$ cat config.mk
export PLATFORM = ihp-sg13g2
export DESIGN_NAME = fp_mul_booth_seq
export DESIGN_NICKNAME = d
export VERILOG_FILES = /design/src/rtl/fp_mul_booth_seq.sv
export SDC_FILE = /design/constraint.sdc
export NUM_CORES = 1
export LEC_CHECK = 0
export ABC_CLOCK_PERIOD_IN_PS = 2500
export BUFFER_PORTS_ARGS = -buffer_cell sg13g2_buf_2
export CAP_MARGIN = 20
export CORE_AREA = 17 17 152 255
export DETAILED_ROUTE_END_ITERATION = 8
export DIE_AREA = 0 0 169 272
export GPL_TIMING_DRIVEN = 0
export PLACE_DENSITY_LB_ADDON = 0.1
export RECOVER_POWER = 50
export SYNTH_ARGS = -nofsm -noshare
export SYNTH_HDL_FRONTEND = slang
export SYNTH_SLANG_ARGS = --single-unit
export TNS_END_PERCENT = 1
$ cat constraint.sdc
create_clock -name clk -period 2.5 [get_ports clk]
set_input_delay 0.125 -clock clk [delete_from_list [all_inputs] [get_ports clk]]
set_output_delay 0.125 -clock clk [all_outputs]
set_load 0.02 [all_outputs]
$ cat src/rtl/fp_mul_booth_seq.sv
// fp_mul_booth_seq: sequential radix-4 Booth significand multiplier for FP32 multiply.
// Restores the hidden bits and forms the unsigned product {1,frc_X}*{1,frc_Y},
// retiring one Booth digit per cycle. Subnormal/zero operands take a 1-cycle flush path.
// Ports:
//   clk, rst_n            clock (rising edge), asynchronous active-low reset
//   in_valid / in_ready   operand handshake; in_ready is combinational (state==IDLE)
//   frc_X, frc_Y          23-bit fractions (hidden bit implied)
//   Xsub, Ysub            exponent field zero -> product flushed to zero
//   sign_in               product sign, carried through to sign_Z
//   out_valid / out_ready result handshake
//   frc_Z_full            48-bit unsigned significand product
//   sign_Z                registered copy of sign_in
module fp_mul_booth_seq #(
  parameter int unsigned MAN_W = 24,
  parameter int unsigned DIG_N = 13
) (
  input  logic               clk,
  input  logic               rst_n,
  input  logic               in_valid,
  output logic               in_ready,
  input  logic [MAN_W-2:0]   frc_X,
  input  logic [MAN_W-2:0]   frc_Y,
  input  logic               Xsub,
  input  logic               Ysub,
  input  logic               sign_in,
  output logic               out_valid,
  input  logic               out_ready,
  output logic [2*MAN_W-1:0] frc_Z_full,
  output logic               sign_Z
);

  localparam int unsigned PRD_W = 2 * MAN_W;
  localparam int unsigned M_W   = MAN_W + 2;
  localparam int unsigned Q_W   = MAN_W + 3;
  localparam int unsigned PP_W  = MAN_W + 4;
  localparam int unsigned LO_W  = 2 * DIG_N;
  localparam int unsigned ACC_W = LO_W + PP_W;
  localparam int unsigned CNT_W = $clog2(DIG_N);
  localparam logic [CNT_W-1:0] LAST = CNT_W'(DIG_N - 1);

  typedef enum logic [1:0] {IDLE, BUSY, DONE} state_t;

  state_t             state, state_nx;
  logic [M_W-1:0]     m;
  logic [Q_W-1:0]     q;
  logic [ACC_W-1:0]   acc, acc_nx;
  logic [CNT_W-1:0]   cnt;
  logic [PP_W-1:0]    m_ext, pp, sum_hi;

  assign in_ready = (state == IDLE);

  // State register
  always_ff @(posedge clk or negedge rst_n) begin
    if (!rst_n) state <= IDLE;
    else        state <= state_nx;
  end

  // Next-state logic
  always_comb begin
    state_nx = state;
    case (state)
      IDLE:    if (in_valid) state_nx = (Xsub | Ysub) ? DONE : BUSY;
      BUSY:    if (cnt == LAST) state_nx = DONE;
      DONE:    if (out_ready) state_nx = IDLE;
      default: state_nx = IDLE;
    endcase
  end

  // Booth digit recode of Q[2:0] and partial-product add into the accumulator top;
  // the combined accumulator then shifts right by 2 with sign extension.
  always_comb begin
    m_ext = PP_W'(m);
    pp    = '0;
    case (q[2:0])
      3'b001, 3'b010: pp = m_ext;
      3'b011:         pp = m_ext << 1;
      3'b100:         pp = -(m_ext << 1);
      3'b101, 3'b110: pp = -m_ext;
      default:        pp = '0;
    endcase
    sum_hi = acc[ACC_W-1 -: PP_W] + pp;
    acc_nx = {{2{sum_hi[PP_W-1]}}, sum_hi, acc[LO_W-1:2]};
  end

  // Datapath and registered outputs
  always_ff @(posedge clk or negedge rst_n) begin
    if (!rst_n) begin
      m          <= '0;
      q          <= '0;
      acc        <= '0;
      cnt        <= '0;
      frc_Z_full <= '0;
      sign_Z     <= 1'b0;
      out_valid  <= 1'b0;
    end else begin
      out_valid <= (state_nx == DONE);
      case (state)
        IDLE: if (in_valid) begin
          m      <= {2'b00, 1'b1, frc_X};
          q      <= {2'b00, 1'b1, frc_Y, 1'b0};
          sign_Z <= sign_in;
          acc    <= '0;
          cnt    <= '0;
          if (Xsub | Ysub) frc_Z_full <= '0;
        end
        BUSY: begin
          acc <= acc_nx;
          q   <= {{2{q[Q_W-1]}}, q[Q_W-1:2]};
          cnt <= cnt + CNT_W'(1);
          if (cnt == LAST) frc_Z_full <= acc_nx[PRD_W-1:0];
        end
        default: ;
      endcase
    end
  end

  // Shifted-out bits are always zero, and the final product fits in PRD_W bits.
  prod_guard_zero: assert property (@(posedge clk) disable iff (!rst_n)
    (state == BUSY) |-> (acc[1:0] == 2'b00 &&
                         (cnt != LAST || acc_nx[ACC_W-1:PRD_W] == '0)));

endmodule

==> results of run 1 <==
==> state kept, by name, summed over array words and instances (netlist names) <==
register,cells
acc,49
frc_Z_full,48
q,25
m,24
cnt,4
out_valid,1
sign_Z,1
state,1
==> cell usage after synthesis, types with 2 or more instances <==
cell type / number
buf_8: 3
inv_2: 2
nor2b_1: 25
nor4_1: 8
inv_1: 103
buf_2: 16
and3_1: 9
dfrbpq_1: 153
nor3_1: 30
nand3b_1: 4
a21o_1: 29
a221oi_1: 27
nor2_1: 75
xor2_1: 9
nand2_1: 93
or2_1: 11
or4_1: 4
buf_1: 73
mux2_1: 36
nand3_1: 26
o21ai_1: 99
and2_1: 16
nand4_1: 18
xnor2_1: 33
buf_4: 11
nand2b_1: 20
a22oi_1: 122
a21oi_1: 57
or3_1: 7
==> worst max-delay path by stage <==
| stage | end | start | depth (start not counted) | slack (ns) |
|---|---|---|---|---|
| floorplan | acc[49]$_DFFE_PN0P_ | m[1]$_DFFE_PN0P_ | 20 | -0.26 |
| global placement | frc_Z_full[47]$_DFFE_PN0P_ | m[9]$_DFFE_PN0P_ | 20 | -1.07 |
| detailed placement | frc_Z_full[47]$_DFFE_PN0P_ | q[2]$_DFFE_PN0P_ | 22 | -1.44 |
| CTS | acc[49]$_DFFE_PN0P_ | m[2]$_DFFE_PN0P_ | 23 | -0.81 |
| global route | acc[48]$_DFFE_PN0P_ | m[2]$_DFFE_PN0P_ | 27 | -1.12 |
| finish | acc[48]$_DFFE_PN0P_ | m[3]$_DFFE_PN0P_ | 26 | -0.92 |
==> where the power goes <==
| part | total (µW) | switching [µW] | internal (µW) |
|---|---|---|---|
| Combinational | 3700 | 2110 | 1590 |
| Clock | 2780 | 872 | 1900 |
| Sequential | 4160 | 207 | 3950 |
==> final cells by class <==
type                            instances  share of cell area
Multi-Input combinational cell        763               0.371
Sequential cell                       153               0.347
Timing Repair Buffer                  316               0.141
Clock buffer                           49              0.0696
Buffer                                100              0.0429
Inverter                              105              0.0266
Clock inverter                          7             0.00176
==> logic make-up (layout without fill, tap and decap cells) <==
logic type	count (synthesis)	count (layout)	share of synthesized area
flip-flops	153	153	0.446
AND/OR/NAND/NOR	350	350	0.181
buffers and inverters	208	577	0.0882
multiplexers	36	36	0.0389
XOR/XNOR	42	42	0.0363
AO/OA/AOI/OAI	335	335	0.209
==> metal layers <==
| metal | vias up | part of all wire | track usage |
|---|---|---|---|
| Metal1 | 4803 | - | - |
| Metal2 | 4660 | 0.53 | 0.352 |
| Metal3 | 534 | 0.38 | 0.162 |
| Metal4 | 7 | 0.098 | 0.0122 |
| Metal5 | - | 0.00063 | 0 |
==> worst max-delay path, cell delays in order, from the launching register on <==
cell and delay [ns]:
dfrbpq_1 0.22, or4_1 0.28, buf_4 0.11, buf_4 0.10, o21ai_1 0.14, xnor2_1 0.12, a221oi_1 0.13, buf_1 0.11
nor2_2 0.08, inv_1 0.06, a22oi_1 0.12, buf_2 0.14, nand4_1 0.17, buf_2 0.14, nand3_1 0.04, and3_2 0.18
a221oi_1 0.08, buf_2 0.11, nand3b_1 0.10, a22oi_1 0.15, o21ai_1 0.15, nand4_1 0.07, buf_2 0.10, buf_1 0.07
and3_1 0.12, mux2_1 0.16, nand2_1 0.04
==> metrics by stage <==
step                worst slack, ns   util
global route                  -1.12  0.687
detailed placement            -1.44  0.586
CTS                          -0.808  0.684
global placement              -1.07  0.564
finish                       -0.920  0.687
floorplan                    -0.259      -
==> what timing repair did <==
item	CTS	global route
hold buffers	46	0
endpoints found under the setup margin	38	36
resized for setup	82	16
pin swaps	63	29
setup buffers	55	17
hold endpoints to repair	46	0
==> results.yml, run 1 <==
worst_setup_path:
  reg2reg_depth: 26
  cp_data_required_time_ns: 2.74
  worstSetupPathType: "reg -> reg"
  r2r-start: "m[3]$_DFFE_PN0P_"
  cp-end-kind: "flip-flop"
  worstPathArrival_ns: 3.66
  cp_max_fo: 8
  r2r_setup_slack_ns: -0.92
  start_kind: "flip-flop"
  r2r_end: "acc[48]$_DFFE_PN0P_"
min_path:
  hp-class: "in -> reg"
  worstHoldStart: "frc_Y[1]"
  hold_end: "q[2]$_DFFE_PN0P_"
  hold_depth: 3
global_routing:
  grt_overflow: 0
  antenna_found_initial: 0
  grtUsageTotal: 0.126
  grt_max_degree: 17
  grt_pass1_vias: 9615
  grt_pass1_wl_um: 65800
sta:
  setup-violations-final: 34
  layout_worst_path_cycle_share: 1.37
  final-hold-violation-count: 0
  skew_ns: 0.00816
  slew_viol_final: 0
  final.min_clock_period_ns: 3.42
  tns_ns: -18.04
  holdWs_ns: 0.0330
  rsz0062_at_grt: "true"
  drv_fanout: 1
  max_slew_margin: 0.858
  fin_ws_ns: -0.920
  max_freq_ghz: 0.292
  worstMarginPinSlew_ns: 0.357
synthesis:
  synth_area_um2: 16800
  synthTopCellsByArea: "dfrbpq_1 45%, a22oi_1 7.9%, o21ai_1 5.3%"
  synth-seq-cells: 153
  yosysTopAreaCell: "dfrbpq_1"
  syn-num-nets: 1177
  synth_warnings: 1
  ys.flop_type: "dfrbpq_1"
  synthCells: 1124
  syn_avg_cell_area_um2: 14.9
  ys_types: 34
  synth-seq-area-share: 0.446
  synth_top_area_share: 0.446
layout:
  n_antenna_cell: 0
  regArea_um2: 7500
  layout_commonest_cell: "buf_1"
  num-nets-final: 1541
  multi_input_area_um2: 8030
  final_cell_mix: "251 x buf_1, 152 x dfrbpq_1, 122 x a22oi_1, 110 x inv_1, 99 x o21ai_1"
  fillCellCount: 1550
  final_area_um2: 21600
  syn_to_final_growth_pct: 28.8
  layout.cells.non_filler: 1493
  layout-drive-gt1-share: 0.146
route:
  wl_metal2_um: 22500
  via_count: 10000
  detail-route-antenna-nets: 0
  wl_metal4_um: 4210
  metal3_length_um: 16100
  remaining_drc_errors: 0
  avgViaCountPerCell: 6.70
  avgRoutedWirePerCell_um: 28.7
  dr.pass1.iters: 5
  routed_wl_um: 42800
  drt_iter0_markers: 794
floorplan:
  core_um2: 31500
  die_w_um: 169
  tap_cells: 0
  die_area_um2: 46000
  die_h_um: 272
  start_util: 0.533
  rows: 62
  io_pins: 104
pwr:
  ir_worst_vdd_mv: 9.97
  p_leak_uw: 0.766
  p_total_uw: 10600
  power_density_nw_per_um2: 492
flow_run:
  cap_violations: 0
cts:
  cts_buffers: 49
  clockBufferDepth: 3
  cts-root-buf: "buf_8"
  cts_max_level: 5
  cts_tree: "done"
  clock_latency_ns: 0.37
  path_clk_slew_ns: 0.03
  cts.sinks: 153
placed_design:
  dpl.hpwl_um: 32000
  placedCellCount: 1322
  placed_area_um2: 18400
  gp_congestion: 0.527
  portBuffers: 103
status:
  run_status: "finished with violations"
  failed_checks: "max-fanout violations, negative setup slack"
No activity file was read; power rests on OpenSTA's default activity.
==> inputs of run 2 (changes only) <==
--- a/config.mk
+++ b/config.mk
@@ -7,13 +7,15 @@
 export LEC_CHECK = 0
 export ABC_CLOCK_PERIOD_IN_PS = 2500
 export BUFFER_PORTS_ARGS = -buffer_cell sg13g2_buf_2
-export CAP_MARGIN = 20
+export CAP_MARGIN = 15
 export CORE_AREA = 17 17 152 255
 export DETAILED_ROUTE_END_ITERATION = 8
 export DIE_AREA = 0 0 169 272
 export GPL_TIMING_DRIVEN = 0
+export MAX_ROUTING_LAYER = Metal4
 export PLACE_DENSITY_LB_ADDON = 0.1
 export RECOVER_POWER = 50
+export SKIP_CTS_REPAIR_TIMING = 1
 export SYNTH_ARGS = -nofsm -noshare
 export SYNTH_HDL_FRONTEND = slang
 export SYNTH_SLANG_ARGS = --single-unit
==> run 2 against run 1 <==
The flow still finishes with violations (max-fanout violations, negative setup slack). Flip-flop and latch count unchanged. Sequential share of layout area increased by 0.53 points. Via count decreased by 2.2%. Clock skew decreased by 0.00091 ns. Non-clock buffer count decreased by 29. Clock-buffer cell count unchanged. Sequential power about the same. Setup slack got worse by 0.062 ns. Maximum frequency decreased by 1.8%. Worst hold slack got worse by 0.00082 ns. Critical path type unchanged. Largest cell class unchanged.
==> results.yml, run 2 (same netlist as run 1, synthesis figures left out) <==
flow_run:
  cap_violations: 0
pwr:
  p_seq_frac: 0.398
  ir_worst_vdd_mv: 7.26
  power_density_nw_per_um2: 491
  p_total_uw: 10400
  p_leak_uw: 0.779
  power.switching_uw: 3100
  internal_power_uw: 7350
  swShare: 0.296
  pwr-share-clk: 0.266
  p_comb_frac: 0.336
worst_setup_path:
  setup.worst_path.start: "m[2]$_DFFE_PN0P_"
  worstSetupPathType: "reg -> reg"
  r2r_setup_slack_ns: -0.98
  cp_max_fo: 4
  cp-end-kind: "flip-flop"
  crit_end: "acc[49]$_DFFE_PN0P_"
  r2r_end: "acc[49]$_DFFE_PN0P_"
  cp_data_required_time_ns: 2.73
  r2r-start: "m[2]$_DFFE_PN0P_"
  worstPathArrival_ns: 3.71
  start_kind: "flip-flop"
  reg2reg_depth: 23
layout:
  fillCellCount: 1574
  largest-register: "acc"
  final_cell_mix: "231 x buf_1, 152 x dfrbpq_1, 122 x a22oi_1, 110 x inv_1, 99 x o21ai_1"
  n_antenna_cell: 0
  num-nets-final: 1512
  layout.cells.non_filler: 1464
  multi_input_area_um2: 7950
  largest_register_ffs: 49
  syn_to_final_growth_pct: 26.8
  layout-drive-gt1-share: 0.131
  regArea_um2: 7500
  layout_commonest_cell: "buf_1"
  reg_top3: "acc (49), frc_Z_full (48), q (25)"
cts:
  path_clk_slew_ns: 0.03
  clockBufferDepth: 3
  cts_buffers: 49
  cts.sinks: 153
  clock_latency_ns: 0.37
  cts-root-buf: "buf_8"
  cts_max_level: 5
  cts_tree: "done"
global_routing:
  antenna_found_initial: 0
  grtUsageTotal: 0.166
  grt_max_degree: 17
  grt_pass1_wl_um: 62600
  grt_pass1_vias: 9146
  grt_overflow: 0
placed_design:
  placedCellCount: 1322
  gp_congestion: 0.656
  portBuffers: 103
  dpl_worst_slack_ns: -1.44
  dpl.hpwl_um: 32000
sta:
  worstMarginPinSlew_ns: 0.346
  fin_ws_ns: -0.982
  drv_fanout: 1
  slew_viol_final: 0
  layout_worst_path_cycle_share: 1.39
  tns_ns: -14.64
  max_slew_margin: 0.862
  setup-violations-final: 33
  skew_ns: 0.00725
  max_freq_ghz: 0.287
  rsz0062_at_grt: "true"
  final.min_clock_period_ns: 3.48
  holdWs_ns: 0.0322
  final-hold-violation-count: 0
route:
  drt_iter0_markers: 773
  via_count: 9781
  detail-route-antenna-nets: 0
  metal3_length_um: 15900
  routed_wl_um: 41900
  wl_metal2_um: 22400
  avgViaCountPerCell: 6.68
  avgRoutedWirePerCell_um: 28.6
  remaining_drc_errors: 0
  dr.pass1.iters: 7
  wl_metal4_um: 3610
floorplan:
  rows: 62
  io_pins: 104
  core_um2: 31500
  tap_cells: 0
  die_h_um: 272
  die_area_um2: 46000
  die_w_um: 169
  start_util: 0.533
status:
  failed_checks: "max-fanout violations, negative setup slack"
  run_status: "finished with violations"
min_path:
  hp-class: "in -> reg"
run 2: cell types whose count changed in the layout (fill, tap and decap cells not counted), sizes merged:
cell / delta
buf: -29
run 2: metrics by stage:
step            util  instance area (µm²)
2_1_floorplan      -                16800
3_3_place_gp   0.564                17800
3_5_place_dp   0.586                18400
4_1_cts        0.635                20000
5_1_grt        0.676                21300
6_report       0.676                21300
run 2: critical path: stages (launching register included):
cell	delay, ns
dfrbpq_2	0.20
buf_16	0.08
or4_1	0.23
buf_1	0.10
buf_1	0.07
or4_1	0.19
buf_2	0.10
a221oi_1	0.17
nor3_1	0.08
or2_1	0.14
a22oi_1	0.12
nor2b_2	0.18
nand4_1	0.24
nand3_1	0.08
and3_2	0.19
a21oi_2	0.08
or4_1	0.22
a22oi_1	0.15
o21ai_1	0.15
buf_1	0.10
nand4_1	0.04
nand3_1	0.16
mux2_1	0.17
nand4_1	0.11
run 2: layer usage:
| metal | global-route usage | up-vias | part of all wire |
|---|---|---|---|
| Metal1 | - | 4742 | - |
| Metal2 | 0.338 | 4553 | 0.53 |
| Metal3 | 0.158 | 486 | 0.38 |
| Metal4 | 0.00484 | 0 | 0.086 |
| Metal5 | - | - | 0 |
run 2: power by group through the flow:
stage          sequential [µW]  clock, µW  combinational (µW)
2_1_floorplan             4150          0                2230
3_3_place_gp              4190          0                2950
3_5_place_dp              4180          0                3150
4_1_cts                   4150       2780                3180
5_1_grt                   4200       2910                3840
6_report                  4160       2780                3510
run 2: worst min-delay path by stage:
stage / cells after the start / from / to / slack (ns)
finish: 3 / frc_Y[1] / q[2]$_DFFE_PN0P_ / 0.03
global route: 3 / frc_Y[1] / q[2]$_DFFE_PN0P_ / 0.009
CTS: 3 / frc_Y[22] / q[23]$_DFFE_PN0P_ / -0.08
detailed placement: 2 / frc_Z_full[46]$_DFFE_PN0P_ / frc_Z_full[46]$_DFFE_PN0P_ / 0.28
global placement: 2 / frc_Z_full[32]$_DFFE_PN0P_ / frc_Z_full[32]$_DFFE_PN0P_ / 0.27
floorplan: 0 / rst_n / acc[10]$_DFFE_PN0P_ / 0.22
run 2: final cells by class:
| type | instances | area share |
|---|---|---|
| Multi-Input combinational cell | 763 | 0.373 |
| Buffer | 100 | 0.0431 |
| Timing Repair Buffer | 287 | 0.132 |
| Clock inverter | 7 | 0.00179 |
| Inverter | 105 | 0.0270 |
| Sequential cell | 153 | 0.352 |
| Clock buffer | 49 | 0.0706 |
==> inputs of run 3 (changes only) <==
--- a/config.mk
+++ b/config.mk
@@ -8,9 +8,10 @@
 export ABC_CLOCK_PERIOD_IN_PS = 2500
 export BUFFER_PORTS_ARGS = -buffer_cell sg13g2_buf_2
 export CAP_MARGIN = 15
-export CORE_AREA = 17 17 152 255
+export CORE_AREA = 17 17 197 334
+export CTS_CLUSTER_SIZE = 6
 export DETAILED_ROUTE_END_ITERATION = 8
-export DIE_AREA = 0 0 169 272
+export DIE_AREA = 0 0 214 351
 export GPL_TIMING_DRIVEN = 0
 export MAX_ROUTING_LAYER = Metal4
 export PLACE_DENSITY_LB_ADDON = 0.1
==> run 3 against run 2 <==
The flow still finishes with violations (max-fanout violations, negative setup slack). Global-route usage fell by 4.8 points. Highest routed layer unchanged. Critical path depth is 14 higher. Routed wire length up 17%. Setup slack worse by 0.045 ns. Total power increased by 13%. Clock skew rose by 0.0010 ns. Clock-buffer cell count is the same.
==> results.yml, run 3 (same netlist as run 1, synthesis figures left out) <==
placed_design:
  gp_congestion: 0.619
  dpl_worst_slack_ns: -1.79
  portBuffers: 103
  placedCellCount: 1323
  dpl.hpwl_um: 38700
sta:
  worstMarginPinSlew_ns: 0.412
  final.min_clock_period_ns: 3.53
  setup-violations-final: 35
  skew_ns: 0.00829
  tns_ns: -19.43
  final-hold-violation-count: 0
  drv_fanout: 1
  max_slew_margin: 0.835
  rsz0062_at_grt: "true"
  layout_worst_path_cycle_share: 1.41
  max_freq_ghz: 0.283
  fin_ws_ns: -1.03
  slew_viol_final: 0
layout:
  layout.cells.non_filler: 1472
  layout-drive-gt1-share: 0.139
  num-nets-final: 1520
  layout_commonest_cell: "buf_1"
  final_cell_mix: "255 x buf_1, 150 x dfrbpq_1, 122 x a22oi_1, 110 x inv_1, 99 x o21ai_1"
  regArea_um2: 7500
  largest_register_ffs: 49
  n_antenna_cell: 0
  multi_input_area_um2: 8010
  reg_top3: "acc (49), frc_Z_full (48), q (25)"
  fillCellCount: 3635
  largest-register: "acc"
  syn_to_final_growth_pct: 31.1
worst_setup_path:
  cp_max_fo: 8
  cp_slowest_cell: "or4_1"
  cpPeakStageDelay_ns: 0.27
  cp-end-kind: "flip-flop"
  crit_top_cell: "buf_1"
  cp_data_required_time_ns: 2.68
  start_kind: "flip-flop"
  worstSetupPathType: "reg -> reg"
  cp_num_buf_inv: 26
  worstPathArrival_ns: 3.70
  crit_family: "buffers and inverters"
min_path:
  hp-class: "in -> reg"
cts:
  cts.sinks: 153
  path_clk_slew_ns: 0.02
  cts_buffers: 49
  clockBufferDepth: 3
  cts-root-buf: "buf_16"
  cts_tree: "done"
  clock_latency_ns: 0.30
  cts_max_level: 5
pwr:
  p_leak_uw: 2.27
  internal_power_uw: 8380
  p_seq_frac: 0.352
  ir_worst_vdd_mv: 9.38
  power_density_nw_per_um2: 537
  p_comb_frac: 0.317
  pwr-share-clk: 0.331
  p_total_uw: 11800
  power.switching_uw: 3430
  swShare: 0.291
floorplan:
  start_util: 0.298
  rows: 83
  die_h_um: 351
  die_area_um2: 75100
  core_um2: 56300
  io_pins: 104
  die_w_um: 214
  tap_cells: 0
route:
  avgRoutedWirePerCell_um: 33.4
  drt_iter0_markers: 638
  avgViaCountPerCell: 6.56
  wl_metal4_um: 2630
  routed_wl_um: 49100
  metal3_length_um: 19300
  remaining_drc_errors: 0
  dr.pass1.iters: 4
  wl_metal2_um: 27100
  detail-route-antenna-nets: 0
  via_count: 9651
global_routing:
  grt_max_degree: 17
  grt_pass1_vias: 9428
  antenna_found_initial: 0
  grt_overflow: 0
  grtUsageTotal: 0.118
  grt_pass1_wl_um: 70600
status:
  run_status: "finished with violations"
  failed_checks: "max-fanout violations, negative setup slack"
flow_run:
  cap_violations: 0
## run 3: path summary, 6_finish.rpt
| check | start | endpoint | slack [ns] | depth (start not counted) |
|---|---|---|---|---|
| setup / recovery | m[2]$_DFFE_PN0P_ | frc_Z_full[33]$_DFFE_PN0P_ | -1.03 | 37 |
| hold / removal | frc_X[8] | m[8]$_DFFE_PN0P_ | 0.03 | 2 |
| setup reg to reg | m[2]$_DFFE_PN0P_ | frc_Z_full[33]$_DFFE_PN0P_ | -1.03 | 37 |
| hold reg to reg | frc_Z_full[36]$_DFFE_PN0P_ | frc_Z_full[36]$_DFFE_PN0P_ | 0.28 | 2 |
| max in group asynchronous | rst_n | acc[18]$_DFFE_PN0P_ | 1.28 | 5 |
| min in group asynchronous | rst_n | m[7]$_DFFE_PN0P_ | 0.34 | 2 |
## run 3: metal layers
layer,GRT usage,vias to the layer above,part of all wire
Metal5,-,-,0
Metal1,-,4746,-
Metal2,0.230,4617,0.55
Metal4,0.00468,0,0.054
Metal3,0.120,288,0.39
## run 3: layout make-up
type,instances,share of cell area
Timing Repair Buffer,298,0.127
Buffer,97,0.0396
Clock inverter,7,0.00173
Sequential cell,153,0.341
Inverter,105,0.0261
Multi-Input combinational cell,763,0.364
Clock buffer,49,0.101
## run 3: metrics by stage
stage	hold slack, ns	utilization	instance area, µm²
finish	0.0272	0.391	22000
global route	0.000105	0.391	22000
CTS	-0.0454	0.368	20700
detailed placement	0.279	0.328	18500
global placement	0.273	0.315	17800
floorplan	0.220	-	16800
## run 3: power by group through the flow
stage               Combinational (µW)  Sequential, µW  Clock, µW
floorplan                         2230            4150          0
global placement                  3120            4190          0
detailed placement                3280            4180          0
CTS                               3310            4160       3960
global route                      4130            4200       4080
finish                            3740            4160       3910
